==> config.mk <==
export PLATFORM = asap7
export DESIGN_NAME = execute_state
export DESIGN_NICKNAME = d
export VERILOG_FILES = /design/src/rtl/otter_pkg.sv /design/src/rtl/otter_alu.sv /design/src/rtl/execute_state.sv
export SDC_FILE = /design/constraint.sdc
export NUM_CORES = 1
export LEC_CHECK = 0
export ABC_AREA = 1
export BUFFER_PORTS_ARGS = -buffer_cell BUFx4_ASAP7_75t_R
export CAP_MARGIN = 15
export CORE_MARGIN = 3
export CORE_UTILIZATION = 59
export CORNER = WC
export DETAILED_ROUTE_END_ITERATION = 10
export GPL_ROUTABILITY_DRIVEN = 0
export HOLD_SLACK_MARGIN = 6.0
export PLACE_DENSITY = 0.91
export RECOVER_POWER = 50
export SYNTH_ARGS = -nofsm -noshare
export SYNTH_HDL_FRONTEND = slang
export SYNTH_SLANG_ARGS = --single-unit
==> constraint.sdc <==
# times in ps, capacitances in fF
create_clock -name REG_CLOCK -period 875 [get_ports REG_CLOCK]
set_input_delay 131.25 -clock REG_CLOCK [delete_from_list [all_inputs] [get_ports REG_CLOCK]]
set_output_delay 131.25 -clock REG_CLOCK [all_outputs]
set_load 5 [all_outputs]
==> src/rtl/otter_pkg.sv <==
// Shared definitions for the OTTER RV32I execute stage.
//   alu_fun_t      : 4-bit ALU function codes
//   OP_*           : opcodes that transfer control (IR[6:0])
//   F3_*           : branch funct3 codes (IR[14:12])
//   ex_ctrl_t      : control bits carried into the execute register
package otter_pkg;

  typedef enum logic [3:0] {
    ALU_ADD  = 4'b0000,
    ALU_SLL  = 4'b0001,
    ALU_SLT  = 4'b0010,
    ALU_SLTU = 4'b0011,
    ALU_XOR  = 4'b0100,
    ALU_SRL  = 4'b0101,
    ALU_OR   = 4'b0110,
    ALU_AND  = 4'b0111,
    ALU_SUB  = 4'b1000,
    ALU_LUI  = 4'b1001,
    ALU_SRA  = 4'b1101
  } alu_fun_t;

  localparam logic [6:0] OP_BRANCH = 7'b1100011;
  localparam logic [6:0] OP_JAL    = 7'b1101111;
  localparam logic [6:0] OP_JALR   = 7'b1100111;

  localparam logic [2:0] F3_BEQ  = 3'b000;
  localparam logic [2:0] F3_BNE  = 3'b001;
  localparam logic [2:0] F3_BLT  = 3'b100;
  localparam logic [2:0] F3_BGE  = 3'b101;
  localparam logic [2:0] F3_BLTU = 3'b110;
  localparam logic [2:0] F3_BGEU = 3'b111;

  typedef struct packed {
    logic       regwrite;
    logic       memwrite;
    logic       memread2;
    logic [1:0] rf_wr_sel;
  } ex_ctrl_t;

endpackage

==> src/rtl/otter_alu.sv <==
// Combinational RV32I ALU.
//   a, b     : operands (shift amount is b[4:0])
//   alu_fun  : function code (see otter_pkg::alu_fun_t); unlisted codes give 0
//   result   : a <op> b, add/sub wrap modulo 2^XLEN
module otter_alu
  import otter_pkg::*;
#(
  parameter int XLEN = 32
) (
  input  logic [XLEN-1:0] a,
  input  logic [XLEN-1:0] b,
  input  logic [3:0]      alu_fun,
  output logic [XLEN-1:0] result
);

  logic [4:0] shamt;
  assign shamt = b[4:0];

  always_comb begin
    // NOTE: default assignment first so no path leaves result unassigned (no latch).
    result = '0;
    case (alu_fun)
      ALU_ADD:  result = a + b;
      ALU_SUB:  result = a - b;
      ALU_SLL:  result = a << shamt;
      ALU_SLT:  result = {{(XLEN-1){1'b0}}, ($signed(a) < $signed(b))};
      ALU_SLTU: result = {{(XLEN-1){1'b0}}, (a < b)};
      ALU_XOR:  result = a ^ b;
      ALU_SRL:  result = a >> shamt;
      ALU_SRA:  result = $unsigned($signed(a) >>> shamt);
      ALU_OR:   result = a | b;
      ALU_AND:  result = a & b;
      ALU_LUI:  result = a;
      default:  result = '0;
    endcase
  end

endmodule

==> src/rtl/execute_state.sv <==
// OTTER execute stage: ALU, branch/jump resolution, wrong-path squashing and
// the execute pipeline register feeding the memory stage.
//   REG_CLOCK / REG_RESET : clock, synchronous active-low reset
//   DEC_*                 : registered decode bundle (operands, immediates, IR, PC+4, control)
//   MEM_STALL             : memory stage busy, hold every register
//   EX_*                  : execute register outputs, EX_REDIRECT/EX_TARGET steer fetch
// Optional build macro OTTER_EXEC_PERF_EN adds EX_BR_TAKEN_CNT and EX_SQUASH_CNT.
module execute_state
  import otter_pkg::*;
#(
  parameter int XLEN         = 32,
  parameter int SQUASH_DEPTH = 2
) (
  input  logic            REG_CLOCK,
  input  logic            REG_RESET,
  input  logic            DEC_VALID,
  input  logic [XLEN-1:0] DEC_PC_OUT,
  input  logic [XLEN-1:0] DEC_ALU_A,
  input  logic [XLEN-1:0] DEC_ALU_B,
  input  logic [XLEN-1:0] DEC_RS2,
  input  logic [XLEN-1:0] DEC_J_TYPE,
  input  logic [XLEN-1:0] DEC_B_TYPE,
  input  logic [XLEN-1:0] DEC_I_TYPE,
  input  logic [31:0]     DEC_MEM_IR,
  input  logic [3:0]      DEC_ALU_FUN,
  input  logic            DEC_REGWRITE,
  input  logic            DEC_MEMWRITE,
  input  logic            DEC_MEMREAD_2,
  input  logic [1:0]      DEC_RF_WR_SEL,
  input  logic            MEM_STALL,
  output logic            EX_VALID,
  output logic [XLEN-1:0] EX_ALU_RESULT,
  output logic [XLEN-1:0] EX_RS2,
  output logic [XLEN-1:0] EX_PC_4,
  output logic [31:0]     EX_MEM_IR,
  output logic            EX_REGWRITE,
  output logic            EX_MEMWRITE,
  output logic            EX_MEMREAD_2,
  output logic [1:0]      EX_RF_WR_SEL,
  output logic            EX_REDIRECT,
  output logic [XLEN-1:0] EX_TARGET
`ifdef OTTER_EXEC_PERF_EN
  ,
  output logic [31:0]     EX_BR_TAKEN_CNT,
  output logic [31:0]     EX_SQUASH_CNT
`endif
);

  localparam int CNT_W = (SQUASH_DEPTH < 1) ? 1 : $clog2(SQUASH_DEPTH + 1);

  logic [CNT_W-1:0] squash_cnt;
  logic [XLEN-1:0]  alu_result;
  logic             taken;
  logic [XLEN-1:0]  target;
  logic             live;
  logic             accept;
  ex_ctrl_t         dec_ctrl;
  ex_ctrl_t         ex_ctrl;

  otter_alu #(.XLEN(XLEN)) u_alu (
    .a       (DEC_ALU_A),
    .b       (DEC_ALU_B),
    .alu_fun (DEC_ALU_FUN),
    .result  (alu_result)
  );

  assign accept = REG_RESET && !MEM_STALL;
  assign live   = DEC_VALID && (squash_cnt == '0);

  assign dec_ctrl = '{regwrite:  DEC_REGWRITE,
                      memwrite:  DEC_MEMWRITE,
                      memread2:  DEC_MEMREAD_2,
                      rf_wr_sel: DEC_RF_WR_SEL};

  // Branch compare uses the raw rs2 value, since operand B may hold an immediate.
  // PC-relative targets subtract 4 because the bundle carries PC+4.
  always_comb begin
    taken  = 1'b0;
    target = '0;
    case (DEC_MEM_IR[6:0])
      OP_BRANCH: begin
        target = (DEC_PC_OUT - XLEN'(4)) + DEC_B_TYPE;
        case (DEC_MEM_IR[14:12])
          F3_BEQ:  taken = (DEC_ALU_A == DEC_RS2);
          F3_BNE:  taken = (DEC_ALU_A != DEC_RS2);
          F3_BLT:  taken = ($signed(DEC_ALU_A) <  $signed(DEC_RS2));
          F3_BGE:  taken = ($signed(DEC_ALU_A) >= $signed(DEC_RS2));
          F3_BLTU: taken = (DEC_ALU_A <  DEC_RS2);
          F3_BGEU: taken = (DEC_ALU_A >= DEC_RS2);
          default: taken = 1'b0;
        endcase
      end
      OP_JAL: begin
        taken  = 1'b1;
        target = (DEC_PC_OUT - XLEN'(4)) + DEC_J_TYPE;
      end
      OP_JALR: begin
        taken  = 1'b1;
        target = (DEC_ALU_A + DEC_I_TYPE) & ~XLEN'(1);
      end
      default: begin
        taken  = 1'b0;
        target = '0;
      end
    endcase
  end

  always_ff @(posedge REG_CLOCK) begin
    // NOTE: reset is sampled on the clock edge and covers every register here;
    // the design holds no memory arrays, so nothing is left unreset.
    if (!REG_RESET) begin
      EX_VALID      <= 1'b0;
      EX_ALU_RESULT <= '0;
      EX_RS2        <= '0;
      EX_PC_4       <= '0;
      EX_MEM_IR     <= '0;
      ex_ctrl       <= '0;
      EX_REDIRECT   <= 1'b0;
      EX_TARGET     <= '0;
      squash_cnt    <= '0;
    end else if (accept) begin
      // NOTE: non-blocking assignments so every register samples pre-edge values.
      EX_VALID      <= live;
      EX_ALU_RESULT <= alu_result;
      EX_RS2        <= DEC_RS2;
      EX_PC_4       <= DEC_PC_OUT;
      EX_MEM_IR     <= DEC_MEM_IR;
      ex_ctrl       <= live ? dec_ctrl : '{regwrite: 1'b0, memwrite: 1'b0,
                                           memread2: 1'b0, rf_wr_sel: dec_ctrl.rf_wr_sel};
      EX_REDIRECT   <= live && taken;
      if (live && taken) begin
        EX_TARGET <= target;
      end
      // Squashing only consumes real instructions; bubbles leave the count alone.
      // A taken transfer seen while squashing is wrong-path and cannot reload.
      if (squash_cnt != '0) begin
        if (DEC_VALID) begin
          squash_cnt <= squash_cnt - CNT_W'(1);
        end
      end else if (DEC_VALID && taken) begin
        squash_cnt <= CNT_W'(SQUASH_DEPTH);
      end
    end
  end

  assign EX_REGWRITE  = ex_ctrl.regwrite;
  assign EX_MEMWRITE  = ex_ctrl.memwrite;
  assign EX_MEMREAD_2 = ex_ctrl.memread2;
  assign EX_RF_WR_SEL = ex_ctrl.rf_wr_sel;

`ifdef OTTER_EXEC_PERF_EN
  always_ff @(posedge REG_CLOCK) begin
    if (!REG_RESET) begin
      EX_BR_TAKEN_CNT <= '0;
      EX_SQUASH_CNT   <= '0;
    end else if (accept) begin
      if (live && taken) begin
        EX_BR_TAKEN_CNT <= EX_BR_TAKEN_CNT + 32'd1;
      end
      if (DEC_VALID && (squash_cnt != '0)) begin
        EX_SQUASH_CNT <= EX_SQUASH_CNT + 32'd1;
      end
    end
  end
`endif

endmodule

==> run_results.csv, run 1 <==
group,metric,value,unit
power,p_leak,4.80,µW
global_route,grtUsageTotal,14.9,%
min_path,holdCritPathClass,"input pin to flop",
synthesis,synthTopCellsByArea,"DFFHQNx1, AO21x1, NAND2x1",
final_layout,multiInputGateArea,267,µm²
global_route,grt_pass1_wl,17100,µm
synthesis,synth-seq-area-share,13.9,%
synthesis,async_flop_share,0,%
worst_setup_path,r2r.worst_path.cells,7,
worst_setup_path,worstSetupStartpointType,"input pin",
route,avgRoutedWirePerCell,2.99,µm
clocking,cts_num_sinks,169,
timing,setup_tns,0,ps
route,route.vias.total,33000,
floorplan,dieArea,933,µm²
synthesis,synth_largest_area_cell,"DFFHQNx1",
synthesis,netlist_area,355,µm²
worst_setup_path,cpMostUsedCell,"NOR2x1",
worst_setup_path,slowest_stage,"OAI21x1",
synthesis,synth_flop_cell,"DFFHQNx1",
timing,skew,9.49,ps
timing,tightestPinTransition,366,ps
floorplan,die_w,30.5,µm
final_layout,final_core_util,68.2,%
clocking,postCtsHoldBufs,0,
worst_setup_path,crit_chain,"BUFx4 > INVx1 > NOR2x1 > NOR2x1 > AND3x1 > INVx1 > NOR2x1 > NAND3x1 > INVx1 > OAI21x1 > AOI21x1 > NAND2x1 > OAI21x1 > AOI21x1 > OAI21x1 > BUFx5 > NOR2x1 > AOI21x1",
timing,min_period,715,ps
worst_setup_path,reg2reg_slack,430,ps
clocking,ctsHtreeMaxLevel,4,
floorplan,start_util,59.7,%
job,cap_violations,0,
timing,slew_headroom,-14.5,%
floorplan,die_h,30.5,µm
route,vias_per_cell,8.19,
worst_setup_path,critPathLaunch,"DEC_ALU_A[27]",
synthesis,syn-num-nets,3775,
timing,setup_ws,160,ps
synthesis,synth_warnings,1,
worst_setup_path,cp-end-kind,"flop",
worst_setup_path,cp.required,961,ps
power,p_per_area,1950,nW/µm²
worst_setup_path,worst_ep_arrival_time,800,ps
worst_setup_path,endpoint,"EX_TARGET[25]",
timing,period_share,81.7,%
global_route,grt_max_degree,89,
worst_setup_path,r2r-start,"squash_cnt[0]",
timing,whs,46.1,ps
worst_setup_path,timing.critical_path.fanout_max,11,
synthesis,synth.avg_cell_area,0.101,µm²
synthesis,syn_inst,3503,
timing,final_max_slew_viol_count,43,
outcome,status,"finished with violations",
placement,portBuffers,435,
final_layout,drive_gt1_share,29.8,%
clocking,clkTransAtPathRegs,27,ps
route,first_iter_violations,837,
placement,place_ws,57.8,ps
worst_setup_path,rr_endpoint,"EX_TARGET[28]",
worst_setup_path,path_class,"input pin to flop",
global_route,grt_overflow_total,0,
final_layout,regArea,49.3,µm²
synthesis,synth.most_common_cell,"INVx1",
route,drt_pass1_iterations,4,
route,ant_nets,0,
power,peakVddDrop,0.00131,V
floorplan,rows,90,
timing,rsz0062_at_grt,"no",
synthesis,synth_common_cells,"INVx1, AO21x1, NAND2x1",
synthesis,ys_ff_latch,169,
timing,max_freq,1400,MHz
clocking,cts_resized,0,
floorplan,core,596,µm²
worst_setup_path,critical-path-max-stage-delay,92,ps
floorplan,io_pins,436,
clocking,insertion_delay,122,ps
route,drc,0,
synthesis,synth.distinct_cells,47,
global_route,grt_pass1_vias,29300,
final_layout,finalNetCount,4104,
clocking,cts_inserted_buffers,17,
clocking,clockRootBuffer,"BUFx8",
final_layout,synthToLayoutAreaGrowth,14.3,%
clocking,ctsLongestPathBuffers,2,
timing,finalHoldViolations,0,
clocking,cts_setup_buffers,0,
synthesis,synth_top_cell_area_share,13.9,%
route,drt-total-wl,12000,µm
outcome,violations,"slew limit",
timing,setup_viol_count_final,0,
power,total_power,794,µW
final_layout,fillerInstances,2999,
clocking,cts_tree,"done",
min_path,min_from,"DEC_MEM_IR[26]",
final_layout,antenna_cells,0,
placement,dp_hpwl,9920,µm
[kinds of logic (layout without fill, tap and decap cells)]
kind of cell	count (synthesis)	after routing	share of synthesized area [%]
AOI/OAI and AO/OA	1217	1217	37.3
and+or+nand+nor	1187	1187	30.9
buffers and inverters	777	1119	11.1
adders and majority gates	25	25	0.985
DFF	169	169	13.9
xor gates and xnor gates	128	128	5.78
[where the power goes]
group          internal, µW  switching, µW  total (µW)  leakage [µW]
clock                   120            104         224         0.160
sequential              191           3.63         195         0.460
combinational           161            210         375          4.17
[routing by layer]
| metal | GRT usage, % | vias to the layer above | routed length, µm |
|---|---|---|---|
| M1 | - | 12200 | - |
| M2 | 28.3 | 16900 | 3340 |
| M3 | 27.7 | 3251 | 5230 |
| M4 | 9.13 | 635 | 2340 |
| M5 | 8.24 | 33 | 1090 |
| M6 | 0.157 | 6 | 25 |
| M7 | 0.227 | - | 21 |
[flip-flops by register name (all words and copies together), names as in the netlist]
register / cells
EX_TARGET: 32
EX_RF_WR_SEL: 2
EX_REGWRITE: 1
EX_ALU_RESULT: 32
EX_VALID: 1
EX_RS2: 32
EX_MEMWRITE: 1
EX_MEMREAD_2: 1
EX_PC_4: 32
squash_cnt: 2
EX_REDIRECT: 1
EX_MEM_IR: 32
[metrics by stage]
step / area (µm²) / std cells
floorplan: 355 / 3503
global placement: 396 / 3993
detailed placement: 396 / 3993
CTS: 406 / 4025
global route: 406 / 4025
finish: 406 / 4025
[cells in the final DEF (no fill, tap or decap), types with 9 or more instances in the layout]
master    netlist  routed
OA21x2        106     106
AOI21x1       224     224
AO221x1        15      15
AND3x1         85      85
OR3x1          38      38
XNOR2x2        33      33
AOI211x1       10      10
AO32x1         23      23
AO21x1        444     444
AND2x2        289     289
AO22x1        108     108
NAND3x1        34      34
NOR3x1         15      15
NOR2x2         11      11
NAND2x1       328     328
AOI22x1        12      12
XOR2x2         93      93
AOI221x1       20      20
OA211x2        27      27
OR2x2          18      18
BUFx16f         0      16
INVx1         600     596
MAJx2          22      22
BUFx4           1     434
NOR2x1        327     327
OAI21x1       214     214
OA22x2          9       9
DFFHQNx1      169     169
BUFx2         156      32
AND5x1         11      11
[worst min-delay path by stage]
| stage | to | slack (ps) | cells after the start |
|---|---|---|---|
| 4_1_cts | EX_MEM_IR[28] | 42 | 2 |
| 3_5_place_dp | EX_TARGET[0] | 78 | 1 |
| 6_report | EX_MEM_IR[26] | 46 | 2 |
| 5_1_grt | EX_MEM_IR[27] | 41 | 2 |
| 2_1_floorplan | EX_TARGET[0] | 76 | 1 |
| 3_3_place_gp | EX_TARGET[15] | 78 | 1 |
[layout make-up]
type	count	share of cell area (%)
Clock inverter	14	1.11
Tap cell	180	1.29
Inverter	605	6.56
Clock buffer	18	1.36
Multi-Input combinational cell	2557	65.6
Sequential cell	169	12.1
Timing Repair Buffer	482	11.9
[critical path, delay by kind of cell]
family,cells,cell delay (ps)
and+or+nand+nor,7,232
buffers and inverters,5,224
AOI/OAI and AO/OA,6,205
Note: power is estimated with default switching activity, not from simulation.
==> inputs of run 2 (changes only) <==
--- a/config.mk
+++ b/config.mk
@@ -9,12 +9,12 @@
 export BUFFER_PORTS_ARGS = -buffer_cell BUFx4_ASAP7_75t_R
 export CAP_MARGIN = 15
 export CORE_MARGIN = 3
-export CORE_UTILIZATION = 59
+export CORE_UTILIZATION = 54
 export CORNER = WC
 export DETAILED_ROUTE_END_ITERATION = 10
 export GPL_ROUTABILITY_DRIVEN = 0
 export HOLD_SLACK_MARGIN = 6.0
-export PLACE_DENSITY = 0.91
+export PLACE_DENSITY = 0.88
 export RECOVER_POWER = 50
 export SYNTH_ARGS = -nofsm -noshare
 export SYNTH_HDL_FRONTEND = slang
==> constraint.sdc (replaced) <==
# times in ps, capacitances in fF
create_clock -name REG_CLOCK -period 640 [get_ports REG_CLOCK]
set_input_delay 96 -clock REG_CLOCK [delete_from_list [all_inputs] [get_ports REG_CLOCK]]
set_output_delay 96 -clock REG_CLOCK [all_outputs]
set_load 5 [all_outputs]
==> run_results.csv, run 2 (synthesized netlist as in run 1, its figures left out) <==
group,metric,value,unit
power,peakVddDrop,0.00195,V
clocking,cts_tree,"done",
worst_setup_path,critPathLaunch,"DEC_MEM_IR[5]",
timing,finalHoldViolations,0,
timing,min_period,637,ps
worst_setup_path,worst_ep_arrival_time,723,ps
clocking,ctsHtreeMaxLevel,4,
route,route.vias.total,35400,
worst_setup_path,worstSetupStartpointType,"input pin",
timing,skew,11.4,ps
min_path,holdCritPathClass,"input pin to flop",
final_layout,multiInputGateArea,268,µm²
clocking,insertion_delay,122,ps
final_layout,synthToLayoutAreaGrowth,26.4,%
outcome,status,"finished with violations",
worst_setup_path,cp.required,727,ps
final_layout,layout_common_cells,"INVx1, BUFx2, AO21x1, BUFx4, NOR2x1",
clocking,cts_inserted_buffers,17,
timing,max_freq,1570,MHz
power,combPwrFrac,49.8,%
power,p_per_area,2560,nW/µm²
route,ant_nets,0,
clocking,cts_num_sinks,169,
global_route,grt_max_degree,72,
power,p_int,689,µW
global_route,grt_overflow_total,0,
min_path,min_from,"DEC_MEM_IR[16]",
route,vias_per_cell,7.70,
timing,tightestPinTransition,337,ps
placement,dp_hpwl,10400,µm
clocking,ctsLongestPathBuffers,2,
power,swShare,39.6,%
route,drc,0,
worst_setup_path,cp-end-kind,"flop",
worst_setup_path,timing.critical_path.fanout_max,16,
timing,slew_headroom,-5.33,%
timing,setup_viol_count_final,0,
floorplan,io_pins,436,
final_layout,final_common_cell,"INVx1",
route,drt_pass1_iterations,4,
floorplan,core,650,µm²
final_layout,final_core_util,69.1,%
final_layout,fillerInstances,2948,
route,avgRoutedWirePerCell,2.77,µm
timing,final_max_slew_viol_count,72,
floorplan,die_h,31.7,µm
job,cap_violations,0,
final_layout,antenna_cells,0,
route,first_iter_violations,682,
worst_setup_path,r2r-start,"squash_cnt[0]",
worst_setup_path,path_class,"input pin to flop",
final_layout,finalNetCount,4615,
global_route,grtUsageTotal,14.5,%
clocking,cts_resized,0,
power,power.switching,456,µW
route,drt-total-wl,12700,µm
global_route,grt_pass1_vias,32000,
global_route,grt_pass1_wl,18100,µm
timing,period_share,99.5,%
final_layout,regArea,49.3,µm²
power,p_leak,5.48,µW
outcome,violations,"slew limit",
clocking,clockRootBuffer,"BUFx8",
clocking,clkTransAtPathRegs,26,ps
floorplan,rows,94,
floorplan,die_w,31.7,µm
floorplan,dieArea,1000,µm²
floorplan,start_util,54.7,%
final_layout,drive_gt1_share,38.5,%
power,p_clk_share,27.1,%
power,seq_power_share,23.1,%
placement,portBuffers,435,
timing,whs,12.4,ps
==> run 2: repair_timing <==
item / CTS / global route
endpoints found under the setup margin: 0 / 3
hold buffers: 12 / 9
setup buffers: 0 / 7
endpoints found under the hold margin: 12 / 9
==> run 2: per-layer routing <==
| metal | vias to the layer above | GRT usage (%) | wire (µm) | share of wire [%] |
|---|---|---|---|---|
| M1 | 13200 | - | - | - |
| M3 | 3395 | 28.9 | 5880 | 46 |
| M2 | 18100 | 27.3 | 3480 | 27 |
| M7 | - | 0.111 | 13 | 0.10 |
| M4 | 649 | 7.70 | 2230 | 18 |
| M6 | 4 | 0.193 | 46 | 0.36 |
| M5 | 38 | 7.14 | 1050 | 8.3 |
==> run 2: through the flow <==
step / setup slack, ps / cell area (µm²) / power (µW) / cells / TNS [ps]
floorplan: -28.0 / 358 / 664 / 3503 / -109
global placement: -74.3 / 437 / 825 / 4532 / -1773
detailed placement: -89.4 / 437 / 832 / 4532 / -2205
CTS: 23.8 / 448 / 1140 / 4576 / 0
global route: -1.78 / 449 / 1180 / 4592 / -3.11
finish: 3.28 / 449 / 1150 / 4592 / 0
==> run 2: worst paths after layout <==
kind	endpoint	slack, ps	cells after the start
worst max-delay path	EX_TARGET[25]	3	19
worst min register to register	EX_TARGET[11]	80	1
worst min-delay path	EX_MEM_IR[16]	12	2
worst max register to register	EX_TARGET[19]	221	8
==> run 2: worst max-delay path, cell delays in order <==
cell     delay (ps)
BUFx4            29
NAND2x1          16
NOR2x1           36
BUFx2            83
AO21x1           52
OAI21x1          26
NOR2x1           31
INVx2            21
NAND2x1          24
NOR2x1           31
NAND2x1          33
NOR2x1           24
NAND2x1          21
NAND2x1          27
AOI21x1          44
OA21x2           51
AND2x2           31
OAI21x1          15
AOI21x1          24
==> run 2: cell type report <==
| type | count | area share [%] |
|---|---|---|
| flip-flops and latches | 169 | 11.0 |
| clock buffers | 18 | 1.23 |
| repair buffers | 993 | 19.7 |
| well taps | 236 | 1.53 |
| multi-input cells | 2557 | 59.6 |
| clock inverters | 14 | 1.02 |
| inverters | 605 | 5.96 |
==> run 2: power groups by stage <==
stage	Sequential (µW)	Clock [µW]	Combinational, µW
after floorplan	273	0	391
after global placement	273	0	552
after detailed placement	274	0	558
after CTS	266	311	564
after global routing	266	321	590
final	266	312	572
